This design was run with modified .lib files in place of the original ASAP7 PDK's. Gate delays, capacitances and power were changed (see the excerpt below), so these are not the results of the original ASAP7. The PDK's .lef, .gds and wire RC files are unchanged.

--- config.mk ---
export PLATFORM = asap7
export DESIGN_NAME = rf_write_arbiter
export DESIGN_NICKNAME = d
export VERILOG_FILES = /design/src/rtl/rf_arb_pkg.sv /design/src/rtl/rf_arb_fifo.sv /design/src/rtl/rf_write_arbiter.sv
export SDC_FILE = /design/constraint.sdc
export NUM_CORES = 1
export LEC_CHECK = 0
export BUFFER_PORTS_ARGS = -buffer_cell BUFx2_ASAP7_75t_R
export CORE_UTILIZATION = 36
export CORNER = WC
export CTS_CLUSTER_DIAMETER = 30
export DETAILED_ROUTE_END_ITERATION = 7
export GPL_ROUTABILITY_DRIVEN = 0
export HOLD_SLACK_MARGIN = 2.0
export PLACE_DENSITY = 0.67
export SKIP_LAST_GASP = 1
export SLEW_MARGIN = 20
export SYNTH_ARGS = -nofsm -noshare
export SYNTH_HDL_FRONTEND = slang
export SYNTH_SLANG_ARGS = --single-unit
export WC_NLDM_LIB_FILES = /design/modified/asap7sc7p5t_AO_RVT_SS_nldm_211120.lib /design/modified/asap7sc7p5t_INVBUF_RVT_SS_nldm_220122.lib /design/modified/asap7sc7p5t_OA_RVT_SS_nldm_211120.lib /design/modified/asap7sc7p5t_SIMPLE_RVT_SS_nldm_211120.lib /design/modified/asap7sc7p5t_SEQ_RVT_SS_nldm_220123.lib
--- constraint.sdc ---
# times in ps, capacitances in fF
create_clock -name clock -period 570 [get_ports clock]
set_clock_uncertainty 15 [all_clocks]
set_input_delay 85.5 -clock clock [delete_from_list [all_inputs] [get_ports clock]]
set_output_delay 85.5 -clock clock [all_outputs]
set_load 2 [all_outputs]
--- src/rtl/rf_arb_pkg.sv ---
// Shared types and constants for the register-file write-port arbiter.
package rf_arb_pkg;

  localparam int XLEN       = 32;
  localparam int REG_ADDR_W = 5;

  typedef struct packed {
    logic                  valid;
    logic [REG_ADDR_W-1:0] rd;
    logic [XLEN-1:0]       data;
  } rf_arb_entry_t;

  function automatic logic [XLEN-1:0] rd_onehot(input logic [REG_ADDR_W-1:0] rd);
    rd_onehot     = '0;
    rd_onehot[rd] = 1'b1;
  endfunction

endpackage

--- src/rtl/rf_arb_fifo.sv ---
// Circular buffer of multicycle results with squash-by-rd and a pending-destination mask.
module rf_arb_fifo
  import rf_arb_pkg::*;
#(
  parameter int DEPTH = 2,
  parameter int CNT_W = $clog2(DEPTH) + 1
) (
  input  logic                  clock,
  input  logic                  reset,
  input  logic                  push,
  input  logic [REG_ADDR_W-1:0] push_rd,
  input  logic [XLEN-1:0]       push_data,
  input  logic                  pop,
  input  logic                  squash_en,
  input  logic [REG_ADDR_W-1:0] squash_rd,
  output logic [CNT_W-1:0]      count,
  output rf_arb_entry_t         head,
  output logic [XLEN-1:0]       busy_mask
);

  localparam int PTR_W = $clog2(DEPTH);

  logic                  vld_q  [DEPTH];
  logic                  vld_d  [DEPTH];
  logic [REG_ADDR_W-1:0] rd_q   [DEPTH];
  logic [REG_ADDR_W-1:0] rd_d   [DEPTH];
  logic [XLEN-1:0]       data_q [DEPTH];
  logic [XLEN-1:0]       data_d [DEPTH];
  logic [PTR_W-1:0]      wr_ptr_q, wr_ptr_d;
  logic [PTR_W-1:0]      rd_ptr_q, rd_ptr_d;
  logic [CNT_W-1:0]      count_q, count_d;

  always_comb begin
    vld_d    = vld_q;
    rd_d     = rd_q;
    data_d   = data_q;
    wr_ptr_d = wr_ptr_q;
    rd_ptr_d = rd_ptr_q;
    // Squash only touches entries already held; a same-cycle push stays valid.
    if (squash_en) begin
      for (int i = 0; i < DEPTH; i++) begin
        if (vld_q[i] && (rd_q[i] == squash_rd)) vld_d[i] = 1'b0;
      end
    end
    if (pop) begin
      vld_d[rd_ptr_q] = 1'b0;
      rd_ptr_d        = rd_ptr_q + PTR_W'(1);
    end
    if (push) begin
      vld_d[wr_ptr_q]  = 1'b1;
      rd_d[wr_ptr_q]   = push_rd;
      data_d[wr_ptr_q] = push_data;
      wr_ptr_d         = wr_ptr_q + PTR_W'(1);
    end
    count_d = count_q + CNT_W'(push) - CNT_W'(pop);
  end

  always_ff @(posedge clock) begin
    if (reset) begin
      vld_q    <= '{default: 1'b0};
      wr_ptr_q <= '0;
      rd_ptr_q <= '0;
      count_q  <= '0;
    end else begin
      vld_q    <= vld_d;
      wr_ptr_q <= wr_ptr_d;
      rd_ptr_q <= rd_ptr_d;
      count_q  <= count_d;
    end
  end

  always_ff @(posedge clock) begin
    rd_q   <= rd_d;
    data_q <= data_d;
  end

  always_comb begin
    busy_mask = '0;
    for (int i = 0; i < DEPTH; i++) begin
      if (vld_q[i]) busy_mask = busy_mask | rd_onehot(rd_q[i]);
    end
    busy_mask[0] = 1'b0;
  end

  assign count      = count_q;
  assign head.valid = vld_q[rd_ptr_q];
  assign head.rd    = rd_q[rd_ptr_q];
  assign head.data  = data_q[rd_ptr_q];

endmodule

--- src/rtl/rf_write_arbiter.sv ---
// Shares the register-file write port between writeback (always wins) and the multicycle unit.
module rf_write_arbiter
  import rf_arb_pkg::*;
#(
  parameter int DEPTH        = 2,
  parameter int STARVE_LIMIT = 4
) (
  input  logic                  clock,
  input  logic                  reset,
  input  logic                  wb_reg_write,
  input  logic [REG_ADDR_W-1:0] wb_rd,
  input  logic [XLEN-1:0]       wb_data,
  input  logic                  mc_valid,
  output logic                  mc_ready,
  input  logic [REG_ADDR_W-1:0] mc_rd,
  input  logic [XLEN-1:0]       mc_data,
  output logic                  rf_we,
  output logic [REG_ADDR_W-1:0] rf_waddr,
  output logic [XLEN-1:0]       rf_wdata,
  output logic                  stall_req,
  output logic [XLEN-1:0]       busy_mask
);

  localparam int CNT_W = $clog2(DEPTH) + 1;
  localparam int ST_W  = $clog2(STARVE_LIMIT + 1);

  logic                  wb_valid, mc_acc, mc_keep, push, pop;
  logic [CNT_W-1:0]      count;
  rf_arb_entry_t         head;
  logic                  rf_we_q, rf_we_d;
  logic [REG_ADDR_W-1:0] rf_waddr_q, rf_waddr_d;
  logic [XLEN-1:0]       rf_wdata_q, rf_wdata_d;
  logic                  stall_req_q, stall_req_d;
  logic [ST_W-1:0]       starve_q, starve_d;

  assign wb_valid = wb_reg_write && (wb_rd != '0);
  // Registered count only: a full buffer refuses even when it pops this cycle.
  assign mc_ready = !reset && (int'(count) < DEPTH);
  assign mc_acc   = mc_valid && mc_ready;
  assign mc_keep  = mc_acc && (mc_rd != '0);

  rf_arb_fifo #(
    .DEPTH (DEPTH),
    .CNT_W (CNT_W)
  ) u_fifo (
    .clock     (clock),
    .reset     (reset),
    .push      (push),
    .push_rd   (mc_rd),
    .push_data (mc_data),
    .pop       (pop),
    .squash_en (wb_valid),
    .squash_rd (wb_rd),
    .count     (count),
    .head      (head),
    .busy_mask (busy_mask)
  );

  always_comb begin
    rf_we_d    = 1'b0;
    rf_waddr_d = rf_waddr_q;
    rf_wdata_d = rf_wdata_q;
    push       = 1'b0;
    pop        = 1'b0;
    starve_d   = starve_q;
    if (wb_valid) begin
      rf_we_d    = 1'b1;
      rf_waddr_d = wb_rd;
      rf_wdata_d = wb_data;
      push       = mc_keep;
      if ((count != '0) && (int'(starve_q) < STARVE_LIMIT)) starve_d = starve_q + ST_W'(1);
    end else if (count != '0) begin
      // A squashed head still consumes its slot but writes nothing.
      rf_we_d    = head.valid;
      rf_waddr_d = head.rd;
      rf_wdata_d = head.data;
      pop        = 1'b1;
      push       = mc_keep;
      starve_d   = '0;
    end else if (mc_keep) begin
      rf_we_d    = 1'b1;
      rf_waddr_d = mc_rd;
      rf_wdata_d = mc_data;
    end
    stall_req_d = (count != '0) && (int'(starve_q) >= STARVE_LIMIT - 1) && wb_valid;
  end

  always_ff @(posedge clock) begin
    if (reset) begin
      rf_we_q     <= 1'b0;
      rf_waddr_q  <= '0;
      rf_wdata_q  <= '0;
      stall_req_q <= 1'b0;
      starve_q    <= '0;
    end else begin
      rf_we_q     <= rf_we_d;
      rf_waddr_q  <= rf_waddr_d;
      rf_wdata_q  <= rf_wdata_d;
      stall_req_q <= stall_req_d;
      starve_q    <= starve_d;
    end
  end

  assign rf_we     = rf_we_q;
  assign rf_waddr  = rf_waddr_q;
  assign rf_wdata  = rf_wdata_q;
  assign stall_req = stall_req_q;

endmodule
--- asap7_excerpts/config.mk ---
# Some lines of asap7/config.mk
# A value set with ?= is a default, which the design's own settings replace.
export DONT_USE_CELLS          = *x1p*_ASAP7* *xp*_ASAP7*
export DONT_USE_CELLS          += SDF* ICG*
export IO_PLACER_H             ?= M4
export IO_PLACER_V             ?= M5
export PLACE_DENSITY ?= 0.60
export MIN_ROUTING_LAYER       ?= M2
export MIN_CLK_ROUTING_LAYER   ?= M4
export MAX_ROUTING_LAYER       ?= M7
--- asap7_excerpts/tech.lef ---
# Some lines of asap7/lef/asap7_tech_1x_201209.lef
LAYER M1
  TYPE ROUTING ;
  DIRECTION VERTICAL ;
  PITCH 0.036 ;
  WIDTH 0.018 ;
END M1
LAYER M2
  TYPE ROUTING ;
  DIRECTION HORIZONTAL ;
  WIDTH 0.018 ;
  PITCH 0.045 0.036 ;
END M2
LAYER M3
  TYPE ROUTING ;
  DIRECTION VERTICAL ;
  PITCH 0.036 ;
  WIDTH 0.018 ;
END M3
LAYER M4
  TYPE ROUTING ;
  DIRECTION HORIZONTAL ;
  PITCH 0.048 ;
  WIDTH 0.024 ;
END M4
LAYER M5
  TYPE ROUTING ;
  DIRECTION VERTICAL ;
  PITCH 0.048 ;
  WIDTH 0.024 ;
END M5
LAYER M6
  TYPE ROUTING ;
  DIRECTION HORIZONTAL ;
  PITCH 0.064 ;
  WIDTH 0.032 ;
END M6
LAYER M7
  TYPE ROUTING ;
  DIRECTION VERTICAL ;
  PITCH 0.064 ;
  WIDTH 0.032 ;
  TYPE ROUTING ;
  DIRECTION VERTICAL ;
END M7
# Some lines of asap7/lef/asap7sc7p5t_28_R_1x_220121a.lef
SITE asap7sc7p5t
  CLASS CORE ;
  SIZE 0.054 BY 0.270 ;
END asap7sc7p5t
--- asap7_excerpts/setRC.tcl ---
# Some lines of asap7/setRC.tcl
# kohm/um and fF/um, for estimates until the routed wires are extracted.
set_layer_rc -layer M2 -resistance 4.62311E-02 -capacitance 1.84542E-01
set_layer_rc -layer M3 -resistance 3.63251E-02 -capacitance 1.53955E-01
set_layer_rc -layer M4 -resistance 2.03083E-02 -capacitance 1.89434E-01
set_layer_rc -layer M5 -resistance 1.93005E-02 -capacitance 1.71593E-01
set_layer_rc -layer M6 -resistance 1.18619E-02 -capacitance 1.76146E-01
set_layer_rc -layer M7 -resistance 1.25311E-02 -capacitance 1.47030E-01
set_wire_rc -signal -resistance 3.23151E-02 -capacitance 1.73323E-01
set_wire_rc -clock -resistance 5.13971E-02 -capacitance 1.44549E-01
--- asap7_excerpts/modified/cells.lib ---
/* Modified .lib (not the original ASAP7 values) */
/* Excerpt of the modified library that the flow read. It holds, for a selection of cell families,
   the type with the most instances after synthesis. It also covers part of the worst setup path
   after layout. Delay tables are given for some arcs of that path, cut to the rows and columns near
   its slews and loads. Of an arc's conditions, only those that set its delay on the path are kept.
   The other tables are samples, cut to their first index points. Units and nominal conditions, the
   same in each file, are given once. Everything else is left out. */
/* /design/modified/asap7sc7p5t_AO_RVT_SS_nldm_211120.lib (modified) */
library (asap7sc7p5t_AO_RVT_SS_nldm_211120) {
  delay_model : table_lookup;
  capacitive_load_unit (1,ff);
  leakage_power_unit : "1pW";
  time_unit : "1ps";
  voltage_unit : "1V";
  nom_voltage : 0.63;
  lu_table_template (delay_template_7x7_x1) {
    variable_1 : input_net_transition;
    variable_2 : total_output_net_capacitance;
  }
  power_lut_template (power_template_7x7_x1) {
    variable_1 : input_transition_time;
    variable_2 : total_output_net_capacitance;
  }
  cell (AO22x1_ASAP7_75t_R) {
    area : 0.13122;
    pin (Y) {
      direction : output;
      function : "(A1 * A2) + (B1 * B2)";
      max_capacitance : 46.08;
      timing () {
        related_pin : "B2";
        timing_sense : positive_unate;
        timing_type : combinational;
        when : "(!A1 * A2 * B1)";
        cell_rise (delay_template_7x7_x1) {
          index_1 ("40, 80");
          index_2 ("0.72, 1.44, 2.88");
          values ( \
            "44.0017, 50.0923, 60.8993", \
            "54.1813, 60.5065, 71.5206" \
          );
        }
      }
    }
    pin (A1) {
      direction : input;
      capacitance : 0.316148;
      rise_capacitance : 0.316148;
      fall_capacitance : 0.314875;
    }
    pin (A2) {
      direction : input;
      capacitance : 0.346418;
      rise_capacitance : 0.344257;
      fall_capacitance : 0.346418;
    }
    pin (B1) {
      direction : input;
      capacitance : 0.336527;
      rise_capacitance : 0.336527;
      fall_capacitance : 0.332174;
    }
    pin (B2) {
      direction : input;
      capacitance : 0.359797;
      rise_capacitance : 0.359797;
      fall_capacitance : 0.35963;
    }
  }
  cell (AOI221x1_ASAP7_75t_R) {
    area : 0.20412;
    leakage_power () {
      value : 923.848;
    }
    pin (Y) {
      direction : output;
      function : "(!A1 * !B1 * !C) + (!A1 * !B2 * !C) + (!A2 * !B1 * !C) + (!A2 * !B2 * !C)";
      max_capacitance : 46.08;
      internal_power () {
        related_pin : "C";
        when : "(!A1 * !A2 * !B1 * !B2)";
        rise_power (power_template_7x7_x1) {
          index_1 ("5, 10");
          index_2 ("0.72, 1.44, 2.88");
          values ( \
            "0.111817, 0.113022, 0.113844", \
            "0.110996, 0.111419, 0.112035" \
          );
        }
      }
    }
    pin (A1) {
      direction : input;
      capacitance : 0.747004;
      rise_capacitance : 0.736034;
      fall_capacitance : 0.747004;
    }
    pin (A2) {
      direction : input;
      capacitance : 0.705912;
      rise_capacitance : 0.702361;
      fall_capacitance : 0.705912;
    }
    pin (B1) {
      direction : input;
      capacitance : 0.748142;
      rise_capacitance : 0.740583;
      fall_capacitance : 0.748142;
    }
    pin (B2) {
      direction : input;
      capacitance : 0.711832;
      rise_capacitance : 0.709181;
      fall_capacitance : 0.711832;
    }
    pin (C) {
      direction : input;
      capacitance : 0.743125;
      rise_capacitance : 0.743125;
      fall_capacitance : 0.741584;
    }
  }
}
/* /design/modified/asap7sc7p5t_INVBUF_RVT_SS_nldm_220122.lib (modified) */
library (asap7sc7p5t_INVBUF_RVT_SS_nldm_211120) {
  lu_table_template (delay_template_7x7_x1) {
    variable_1 : input_net_transition;
    variable_2 : total_output_net_capacitance;
  }
  power_lut_template (power_template_7x7_x1) {
    variable_1 : input_transition_time;
    variable_2 : total_output_net_capacitance;
  }
  cell (BUFx2_ASAP7_75t_R) {
    area : 0.0729;
    leakage_power () {
      value : 942.95;
    }
    pin (Y) {
      direction : output;
      function : "A";
      max_capacitance : 92.16;
      timing () {
        related_pin : "A";
        timing_sense : positive_unate;
        timing_type : combinational;
        cell_rise (delay_template_7x7_x1) {
          index_1 ("20, 40");
          index_2 ("1.44, 2.88");
          values ( \
            "29.0001, 34.1153", \
            "35.6009, 40.736" \
          );
        }
      }
    }
    pin (A) {
      direction : input;
      capacitance : 0.54702;
      rise_capacitance : 0.54702;
      fall_capacitance : 0.546885;
    }
  }
  cell (INVx1_ASAP7_75t_R) {
    area : 0.04374;
    leakage_power () {
      value : 509.154;
    }
    pin (Y) {
      direction : output;
      function : "!A";
      max_capacitance : 46.08;
      timing () {
        related_pin : "A";
        timing_sense : negative_unate;
        timing_type : combinational;
        cell_rise (delay_template_7x7_x1) {
          index_1 ("40, 80, 160");
          index_2 ("1.44, 2.88");
          values ( \
            "20.9244, 28.7865", \
            "28.0812, 38.9407", \
            "37.3316, 52.5054" \
          );
        }
      }
      internal_power () {
        related_pin : "A";
        rise_power (power_template_7x7_x1) {
          index_1 ("5, 10, 20");
          index_2 ("0.72, 1.44");
          values ( \
            "0.0680737, 0.0691245", \
            "0.0661277, 0.0676256", \
            "0.0638979, 0.0649335" \
          );
        }
      }
    }
    pin (A) {
      direction : input;
      capacitance : 0.497739;
      rise_capacitance : 0.497739;
      fall_capacitance : 0.497176;
    }
  }
}
/* /design/modified/asap7sc7p5t_OA_RVT_SS_nldm_211120.lib (modified) */
library (asap7sc7p5t_OA_RVT_SS_nldm_211120) {
  lu_table_template (delay_template_7x7_x1) {
    variable_1 : input_net_transition;
    variable_2 : total_output_net_capacitance;
  }
  cell (OAI21x1_ASAP7_75t_R) {
    area : 0.11664;
    leakage_power () {
      value : 1603.74;
    }
    pin (Y) {
      direction : output;
      function : "(!A1 * !A2) + (!B)";
      max_capacitance : 46.08;
      timing () {
        related_pin : "A1";
        timing_sense : negative_unate;
        timing_type : combinational;
        cell_rise (delay_template_7x7_x1) {
          index_1 ("5, 10, 20");
          index_2 ("0.72, 1.44, 2.88");
          values ( \
            "14.8099, 19.3925, 28.4172", \
            "16.1924, 20.7534, 29.8429", \
            "19.1574, 23.7298, 32.836" \
          );
        }
      }
    }
    pin (A1) {
      direction : input;
      capacitance : 0.935698;
      rise_capacitance : 0.935698;
      fall_capacitance : 0.926817;
    }
    pin (A2) {
      direction : input;
      capacitance : 0.795674;
      rise_capacitance : 0.795674;
      fall_capacitance : 0.793974;
    }
    pin (B) {
      direction : input;
      capacitance : 1.06248;
      rise_capacitance : 1.06164;
      fall_capacitance : 1.06248;
    }
  }
}
/* /design/modified/asap7sc7p5t_SIMPLE_RVT_SS_nldm_211120.lib (modified) */
library (asap7sc7p5t_SIMPLE_RVT_SS_nldm_211120) {
  lu_table_template (delay_template_7x7_x1) {
    variable_1 : input_net_transition;
    variable_2 : total_output_net_capacitance;
  }
  cell (AND3x1_ASAP7_75t_R) {
    area : 0.08748;
    pin (Y) {
      direction : output;
      function : "(A * B * C)";
      max_capacitance : 46.08;
      timing () {
        related_pin : "A";
        timing_sense : positive_unate;
        timing_type : combinational;
        cell_rise (delay_template_7x7_x1) {
          index_1 ("20, 40");
          index_2 ("1.44, 2.88, 5.76, 11.52");
          values ( \
            "37.184, 46.1914, 62.889, 95.465", \
            "42.3248, 51.325, 68.0212, 100.619" \
          );
        }
      }
    }
    pin (A) {
      direction : input;
      capacitance : 0.466368;
      rise_capacitance : 0.464989;
      fall_capacitance : 0.466368;
    }
    pin (B) {
      direction : input;
      capacitance : 0.434463;
      rise_capacitance : 0.434463;
      fall_capacitance : 0.426686;
    }
    pin (C) {
      direction : input;
      capacitance : 0.433792;
      rise_capacitance : 0.433792;
      fall_capacitance : 0.424512;
    }
  }
  cell (AND4x1_ASAP7_75t_R) {
    area : 0.10206;
    leakage_power () {
      value : 1009.88;
    }
    pin (Y) {
      direction : output;
      function : "(A * B * C * D)";
      max_capacitance : 46.08;
    }
    pin (A) {
      direction : input;
      capacitance : 0.470102;
      rise_capacitance : 0.469543;
      fall_capacitance : 0.470102;
    }
    pin (B) {
      direction : input;
      capacitance : 0.4343;
      rise_capacitance : 0.4343;
      fall_capacitance : 0.426812;
    }
    pin (C) {
      direction : input;
      capacitance : 0.431213;
      rise_capacitance : 0.431213;
      fall_capacitance : 0.422423;
    }
    pin (D) {
      direction : input;
      capacitance : 0.447509;
      rise_capacitance : 0.447509;
      fall_capacitance : 0.437582;
    }
  }
  cell (NAND2x1_ASAP7_75t_R) {
    area : 0.08748;
    leakage_power () {
      value : 703.731;
    }
    pin (Y) {
      direction : output;
      function : "(!A) + (!B)";
      max_capacitance : 46.08;
      timing () {
        related_pin : "A";
        timing_sense : negative_unate;
        timing_type : combinational;
        cell_rise (delay_template_7x7_x1) {
          index_1 ("5, 10, 20");
          index_2 ("0.72, 1.44");
          values ( \
            "9.51061, 12.5263", \
            "10.5553, 13.5968", \
            "12.803, 15.8261" \
          );
        }
      }
    }
    pin (A) {
      direction : input;
      capacitance : 0.980393;
      rise_capacitance : 0.980393;
      fall_capacitance : 0.945965;
    }
    pin (B) {
      direction : input;
      capacitance : 0.979911;
      rise_capacitance : 0.979813;
      fall_capacitance : 0.979911;
    }
  }
  cell (NOR2x1_ASAP7_75t_R) {
    area : 0.08748;
    leakage_power () {
      value : 879.144;
    }
    pin (Y) {
      direction : output;
      function : "(!A * !B)";
      max_capacitance : 46.08;
      timing () {
        related_pin : "A";
        timing_sense : negative_unate;
        timing_type : combinational;
        cell_rise (delay_template_7x7_x1) {
          index_1 ("5, 10, 20");
          index_2 ("0.72, 1.44");
          values ( \
            "13.8053, 18.4089", \
            "15.421, 20.0588", \
            "18.2182, 22.8906" \
          );
        }
      }
    }
    pin (A) {
      direction : input;
      capacitance : 0.82738;
      rise_capacitance : 0.803521;
      fall_capacitance : 0.82738;
    }
    pin (B) {
      direction : input;
      capacitance : 0.840976;
      rise_capacitance : 0.840976;
      fall_capacitance : 0.839459;
    }
  }
  cell (OR5x1_ASAP7_75t_R) {
    area : 0.11664;
    leakage_power () {
      value : 497.587;
    }
    pin (Y) {
      direction : output;
      function : "(A) + (B) + (C) + (D) + (E)";
      max_capacitance : 46.08;
      timing () {
        related_pin : "A";
        timing_sense : positive_unate;
        timing_type : combinational;
        cell_rise (delay_template_7x7_x1) {
          index_1 ("5, 10");
          index_2 ("0.72, 1.44, 2.88");
          values ( \
            "19.9448, 24.2222, 32.2127", \
            "21.4545, 25.7358, 33.7364" \
          );
        }
      }
    }
    pin (A) {
      direction : input;
      capacitance : 0.454075;
      rise_capacitance : 0.454075;
      fall_capacitance : 0.452117;
    }
    pin (B) {
      direction : input;
      capacitance : 0.408655;
      rise_capacitance : 0.402793;
      fall_capacitance : 0.408655;
    }
    pin (C) {
      direction : input;
      capacitance : 0.407202;
      rise_capacitance : 0.399571;
      fall_capacitance : 0.407202;
    }
    pin (D) {
      direction : input;
      capacitance : 0.408406;
      rise_capacitance : 0.399417;
      fall_capacitance : 0.408406;
    }
    pin (E) {
      direction : input;
      capacitance : 0.44337;
      rise_capacitance : 0.433452;
      fall_capacitance : 0.44337;
    }
  }
  cell (TIELOx1_ASAP7_75t_R) {
    area : 0.04374;
    leakage_power () {
      value : 1.62669;
    }
    pin (L) {
      direction : output;
      function : "0";
    }
  }
  cell (XNOR2x2_ASAP7_75t_R) {
    area : 0.16038;
    leakage_power () {
      value : 2099.17;
    }
    pin (Y) {
      direction : output;
      function : "(A * B) + (!A * !B)";
      max_capacitance : 92.16;
      timing () {
        related_pin : "A";
        timing_sense : positive_unate;
        timing_type : combinational;
        when : "B";
        cell_rise (delay_template_7x7_x1) {
          index_1 ("5, 10, 20");
          index_2 ("1.44, 2.88, 5.76");
          values ( \
            "22.2359, 26.3395, 33.4299", \
            "23.1587, 27.2638, 34.3548", \
            "24.9774, 29.075, 36.1683" \
          );
        }
      }
    }
    pin (A) {
      direction : input;
      capacitance : 0.721753;
      rise_capacitance : 0.721102;
      fall_capacitance : 0.721753;
    }
    pin (B) {
      direction : input;
      capacitance : 0.687033;
      rise_capacitance : 0.687033;
      fall_capacitance : 0.618918;
    }
  }
}
/* /design/modified/asap7sc7p5t_SEQ_RVT_SS_nldm_220123.lib (modified) */
library (asap7sc7p5t_SEQ_RVT_SS_nldm_220123) {
  lu_table_template (delay_template_7x7) {
    variable_1 : input_net_transition;
    variable_2 : total_output_net_capacitance;
  }
  power_lut_template (passive_power_template_7x1) {
    variable_1 : input_transition_time;
  }
  cell (DFFHQNx1_ASAP7_75t_R) {
    area : 0.2916;
    leakage_power () {
      value : 3053.79;
    }
    pin (QN) {
      direction : output;
      function : "IQN";
      max_capacitance : 46.08;
      timing () {
        related_pin : "CLK";
        timing_sense : non_unate;
        timing_type : rising_edge;
        cell_fall (delay_template_7x7) {
          index_1 ("10, 20");
          index_2 ("2.88, 5.76");
          values ( \
            "71.8779, 86.7329", \
            "74.6931, 89.5541" \
          );
        }
      }
    }
    pin (CLK) {
      direction : input;
      capacitance : 0.352844;
      rise_capacitance : 0.352788;
      fall_capacitance : 0.352844;
      internal_power () {
        when : "(!D * !QN)";
        fall_power (passive_power_template_7x1) {
          index_1 ("5, 10");
          values ( \
            "0.338476, 0.336899" \
          );
        }
      }
    }
    pin (D) {
      direction : input;
      capacitance : 0.414534;
      rise_capacitance : 0.414534;
      fall_capacitance : 0.409739;
    }
    ff (IQN,IQNN) {
      clocked_on : "CLK";
      next_state : "!D";
    }
  }
}
(results with the modified .lib)
The excerpt's cells in the synthesized netlist
Instances and area: INVx1 (number 140, area 6.124 sq um); DFFHQNx1 (number 122, area 35.575 sq um); BUFx2 (number 71, area 5.176 sq um); OR5x1 (number 40, area 4.666 sq um); AND4x1 (number 40, area 4.082 sq um); AOI221x1 (number 37, area 7.552 sq um); OAI21x1 (number 31, area 3.616 sq um); AND3x1 (number 28, area 2.449 sq um); AO22x1 (number 27, area 3.543 sq um); XNOR2x2 (number 11, area 1.764 sq um); NAND2x1 (number 9, area 0.787 sq um); NOR2x1 (number 2, area 0.175 sq um); TIELOx1 (number 1, area 0.044 sq um); types not in the excerpt (23) (number 214, area 24.801 sq um); all cells (number 773, area 100.354 sq um).

Slew, load and delay along the final worst setup path
With extracted wires. A load is pins plus wire; the timer also models wire resistance, so a delay can differ from the table's value at that load.

Path type: register to output. Clock arrival at the launching flip-flop: 120.8 ps.

Arcs: DFFHQNx1 (arc CLK->QN, edges rise->fall, wire delay to the input 0.0 ps, slew at the input 19.3 ps, load 4.13 fF, arc delay 80.7 ps); INVx1 (arc A->Y, edges fall->rise, wire delay to the input 0.3 ps, slew at the input 53.9 ps, load 1.76 fF, arc delay 25.3 ps); AND3x1 (arc A->Y, edges rise->rise, wire delay to the input 0.1 ps, slew at the input 30.8 ps, load 5.17 fF, arc delay 61.9 ps); AO22x1 (arc B2->Y, edges rise->rise, wire delay to the input 0.6 ps, slew at the input 74.3 ps, load 1.09 fF, arc delay 55.9 ps); BUFx2 (arc A->Y, edges rise->rise, wire delay to the input 0.2 ps, slew at the input 28.0 ps, load 2.25 fF, arc delay 34.4 ps).

Data arrival time: 380.5 ps. Data required time: 469.5 ps. Slack: 89.0 ps.

(results with the modified .lib)
==> run summary <==
• number of clock buffers inserted by TritonCTS: 17
• clock network latency to the later pin of the worst-skew pair: 122 ps
• number of distinct library cell variants in the gate-level netlist after synthesis: 36
• Worst path max stage delay: 81 ps
• startpoint of the most critical register-to-register path: u_fifo.rd_ptr_q$_SDFFE_PP0P_
• pin count of the biggest net entering global routing: 77
• maxcap violations: 0
• number of buffers and inverters on the critical path: 2
• average wire length per cell after detail routing: 2.56 um
• area inside the core boundary: 274 um^2
• Post-Synthesis Net Count: 851
• Worst path top cell family by delay: flip-flops
• slew of the pin with the lowest slew margin: 191 ps
• count of pins over their slew limit: 0
• combinational cell fraction of total power: 0.225
• data arrival time of the worst path: 381 ps
• fraction of power consumed by the clock network: 0.309
• diode count: 0
• GR Overflow Total: 0
• DRT M2 WL: 973 um
• sum of routed wire length over all layers: 2.65 mm
• number of buffers inserted by post-CTS setup repair: 0
• result of the run: complete, no violations
• CTS tree: done
• routed wire length on M3: 1.31 mm
• wire length of the first global-routing pass: 4.00 mm
• largest cells by area after synthesis: DFFHQNx1 35%, AOI221x1 7.5%, INVx1 6.1%, BUFx2 5.2%, OR5x1 4.6%
• DR WL M4: 258 um
• synthesized netlist cell count: 773
• Stages on worst setup path: 4
• peak fanout along the critical path: 8
• cell leakage power: 934 nW
• Min-Delay Path Class: in2reg
• proportion of netlist area held by the largest area contributor: 0.354
• area growth from synthesis to final layout: 16.2%
• deepest clock path buffer count: 2
• worst-case reg-to-reg path depth: 4
• final-stage net count: 980
• Critical Path End: busy_mask[25]
• fraction of layout instances using a drive strength above 1: 0.356
• Sw Ratio: 0.334
• post-placement cell count: 987
• vias in the first global route: 7617
• level count of the clock H-tree: 4
• end of the worst register-to-register path: u_fifo.vld_q[1]$_SDFF_PP0_
• area post-placement: 110 um^2
• total die area: 350 um^2
• required time at the endpoint of the critical path: 470 ps
• total internal power: 0.351 mW
• part of the Yosys area used for sequential elements: 0.354
• total power of the final layout: 0.529 mW
• slowest library cell on the worst path: DFFHQNx1
• total power divided by cell area: 4540 mW/mm^2
• chip height: 18.7 um
• number of vias after detailed routing: 8284
• Remaining DRCs: 0
• maximum achievable frequency: 2080 MHz
• final count of negative-setup-slack endpoints: 0
• I/O pin count: 150
• Die X-Extent: 18.7 um
• net switching component of the power: 0.177 mW
• synthesis-stage register bit count: 122
• sequential group share of total power: 0.465
• count of TritonRoute iterations in the first routing pass: 4
• portion of the clock cycle consumed by the worst path in the final layout: 0.844
• final number of hold-violating endpoints: 0
• summed negative setup slack over all endpoints: 0 ps
• category of the worst setup path launch point: flop
• vias per inst: 7.99
• Antenna Violating Nets Remaining: 0
• GRT Total Usage: 0.0908
• count of port buffers added during placement: 148
• Core Rows: 61
• count of synthesis-stage warnings from yosys: 1
• design area: 117 um^2
• crit path launch: u_fifo.rd_q[0]$_DFFE_PP_
• crit path time final: 481 ps
• startpoint-to-endpoint class of the critical path: reg2out
• Min-Delay Path Depth: 4
• cell area after synthesis: 100 um^2
• unrepaired setup endpoints after global routing: no
• worst reg-to-reg setup slack: 99 ps
• clock-pin transition on the worst setup and hold timing paths: 20 ps
• Root Driver: BUFx4
• DRT iter0 DRCs: 196
• clock sinks: 122
• library cell with the largest summed area after synthesis: DFFHQNx1
• ordered list of cells on the worst path: INVx1 > AND3x1 > AO22x1 > BUFx2
• initial standard-cell utilization of the core: 0.366
• critical path endpoint category: output port
• Slew HR: 0.402
• IR drop worst, VDD: 2.37 mV
• average cell area after synthesis: 0.130 um^2
• placed wire-length estimate after detailed placement: 1.77 mm
• Finished Layout Cells: 1037
## per-stage QoR
| step | setup WS (ps) | util | hold WS [ps] |
|---|---|---|---|
| floorplan | 170 | - | 41.9 |
| global placement | 54.0 | 0.403 | 43.6 |
| detailed placement | 52.0 | 0.403 | 44.2 |
| CTS | 86.9 | 0.422 | 2.08 |
| global route | 73.9 | 0.426 | 2.29 |
| finish | 89.0 | 0.426 | 3.76 |
## worst reg2reg max path: stages, from the launching register on
cell	delay, ps
DFFHQNx1	107
INVx1	68
AO221x2	142
OA211x2	94
OA21x2	37
## routing by layer
metal,part of all wire,GRT usage
M6,0,0
M4,0.097,0.0269
M2,0.37,0.200
M7,0,0
M5,0.040,0.0284
M3,0.49,0.187
## synthesized netlist by cell type (all sizes together)
cell	n
AO21	30
OR3	5
AOI211	1
AO22	27
OR2	20
XNOR2	11
NAND2	10
AND2	12
OA211	4
OA22	15
AND3	28
TIELO	1
DFFHQN	122
INV	140
OA222	22
AND4	40
OAI22	4
BUF	79
AND5	30
AOI221	37
OA21	20
NOR2	2
AO221	2
OR4	2
OAI21	31
AOI21	37
OR5	41
## worst min path at each step
| stage | endpoint | slack (ps) | startpoint |
|---|---|---|---|
| after CTS | u_fifo.data_q[7]$_DFFE_PP_ | 2 | mc_data[7] |
| final | u_fifo.data_q[21]$_DFFE_PP_ | 4 | mc_data[21] |
| after global routing | u_fifo.data_q[5]$_DFFE_PP_ | 2 | mc_data[5] |
| after global placement | u_fifo.data_q[28]$_DFFE_PP_ | 44 | u_fifo.data_q[28]$_DFFE_PP_ |
| after detailed placement | u_fifo.data_q[16]$_DFFE_PP_ | 44 | u_fifo.data_q[16]$_DFFE_PP_ |
| after floorplan | u_fifo.data_q[23]$_DFFE_PP_ | 42 | u_fifo.data_q[23]$_DFFE_PP_ |
## logic make-up after synthesis
| group | after synthesis | share of synthesized area |
|---|---|---|
| AND/OR/NAND/NOR | 190 | 0.193 |
| buffers and inverters | 219 | 0.123 |
| AO/OA/AOI/OAI | 230 | 0.312 |
| flip-flops | 122 | 0.354 |
| other | 1 | 0.000436 |
| XOR/XNOR | 11 | 0.0176 |
## what timing repair did
| item | CTS | global route |
|---|---|---|
| endpoints found under the setup margin | 0 | 0 |
| hold buffers | 8 | 8 |
| endpoints found under the hold margin | 8 | 8 |
| gates resized for setup | 0 | 0 |
## power groups by stage
stage / logic (mW) / clock network (mW) / registers (mW)
2_1_floorplan: 0.0932 / 0 / 0.243
3_3_place_gp: 0.115 / 0 / 0.250
3_5_place_dp: 0.117 / 0 / 0.250
4_1_cts: 0.118 / 0.164 / 0.246
5_1_grt: 0.127 / 0.170 / 0.250
6_report: 0.119 / 0.164 / 0.246
## flip-flops by register name, indices dropped and copies added, names as in the netlist, 2 cells and up
register and cells:
u_fifo.data_q 64, rf_wdata 32, u_fifo.rd_q 10, rf_waddr 5
starve_q 3, u_fifo.count 2, u_fifo.vld_q 2
## cell type report
class / instances / area, um^2
Fill cell: 1411 / 157
Multi-Input combinational cell: 431 / 52.4
Sequential cell: 122 / 35.6
Timing Repair Buffer: 189 / 14.4
Inverter: 140 / 6.12
Clock buffer: 22 / 3.89
Tap cell: 122 / 3.56
Clock inverter: 10 / 0.583
Tie cell: 1 / 0.0437
## placed cells by master (no fill, tap or decap), types with 3 or more instances in the layout
master / n
OA211x2: 4
AOI21x1: 37
INVx1: 145
BUFx4f: 3
OA22x2: 15
OA21x2: 20
XNOR2x2: 11
AO21x1: 28
AOI221x1: 37
INVx3: 5
OAI21x1: 31
NAND2x1: 9
AND4x1: 40
OR5x1: 40
AND3x1: 28
AND5x1: 30
OA222x2: 22
BUFx2: 177
BUFx10: 16
OAI22x1: 4
OR2x2: 20
AND2x2: 12
OR3x1: 5
BUFx3: 10
AO22x1: 27
DFFHQNx1: 121
Power figures use the tool's default switching activity.
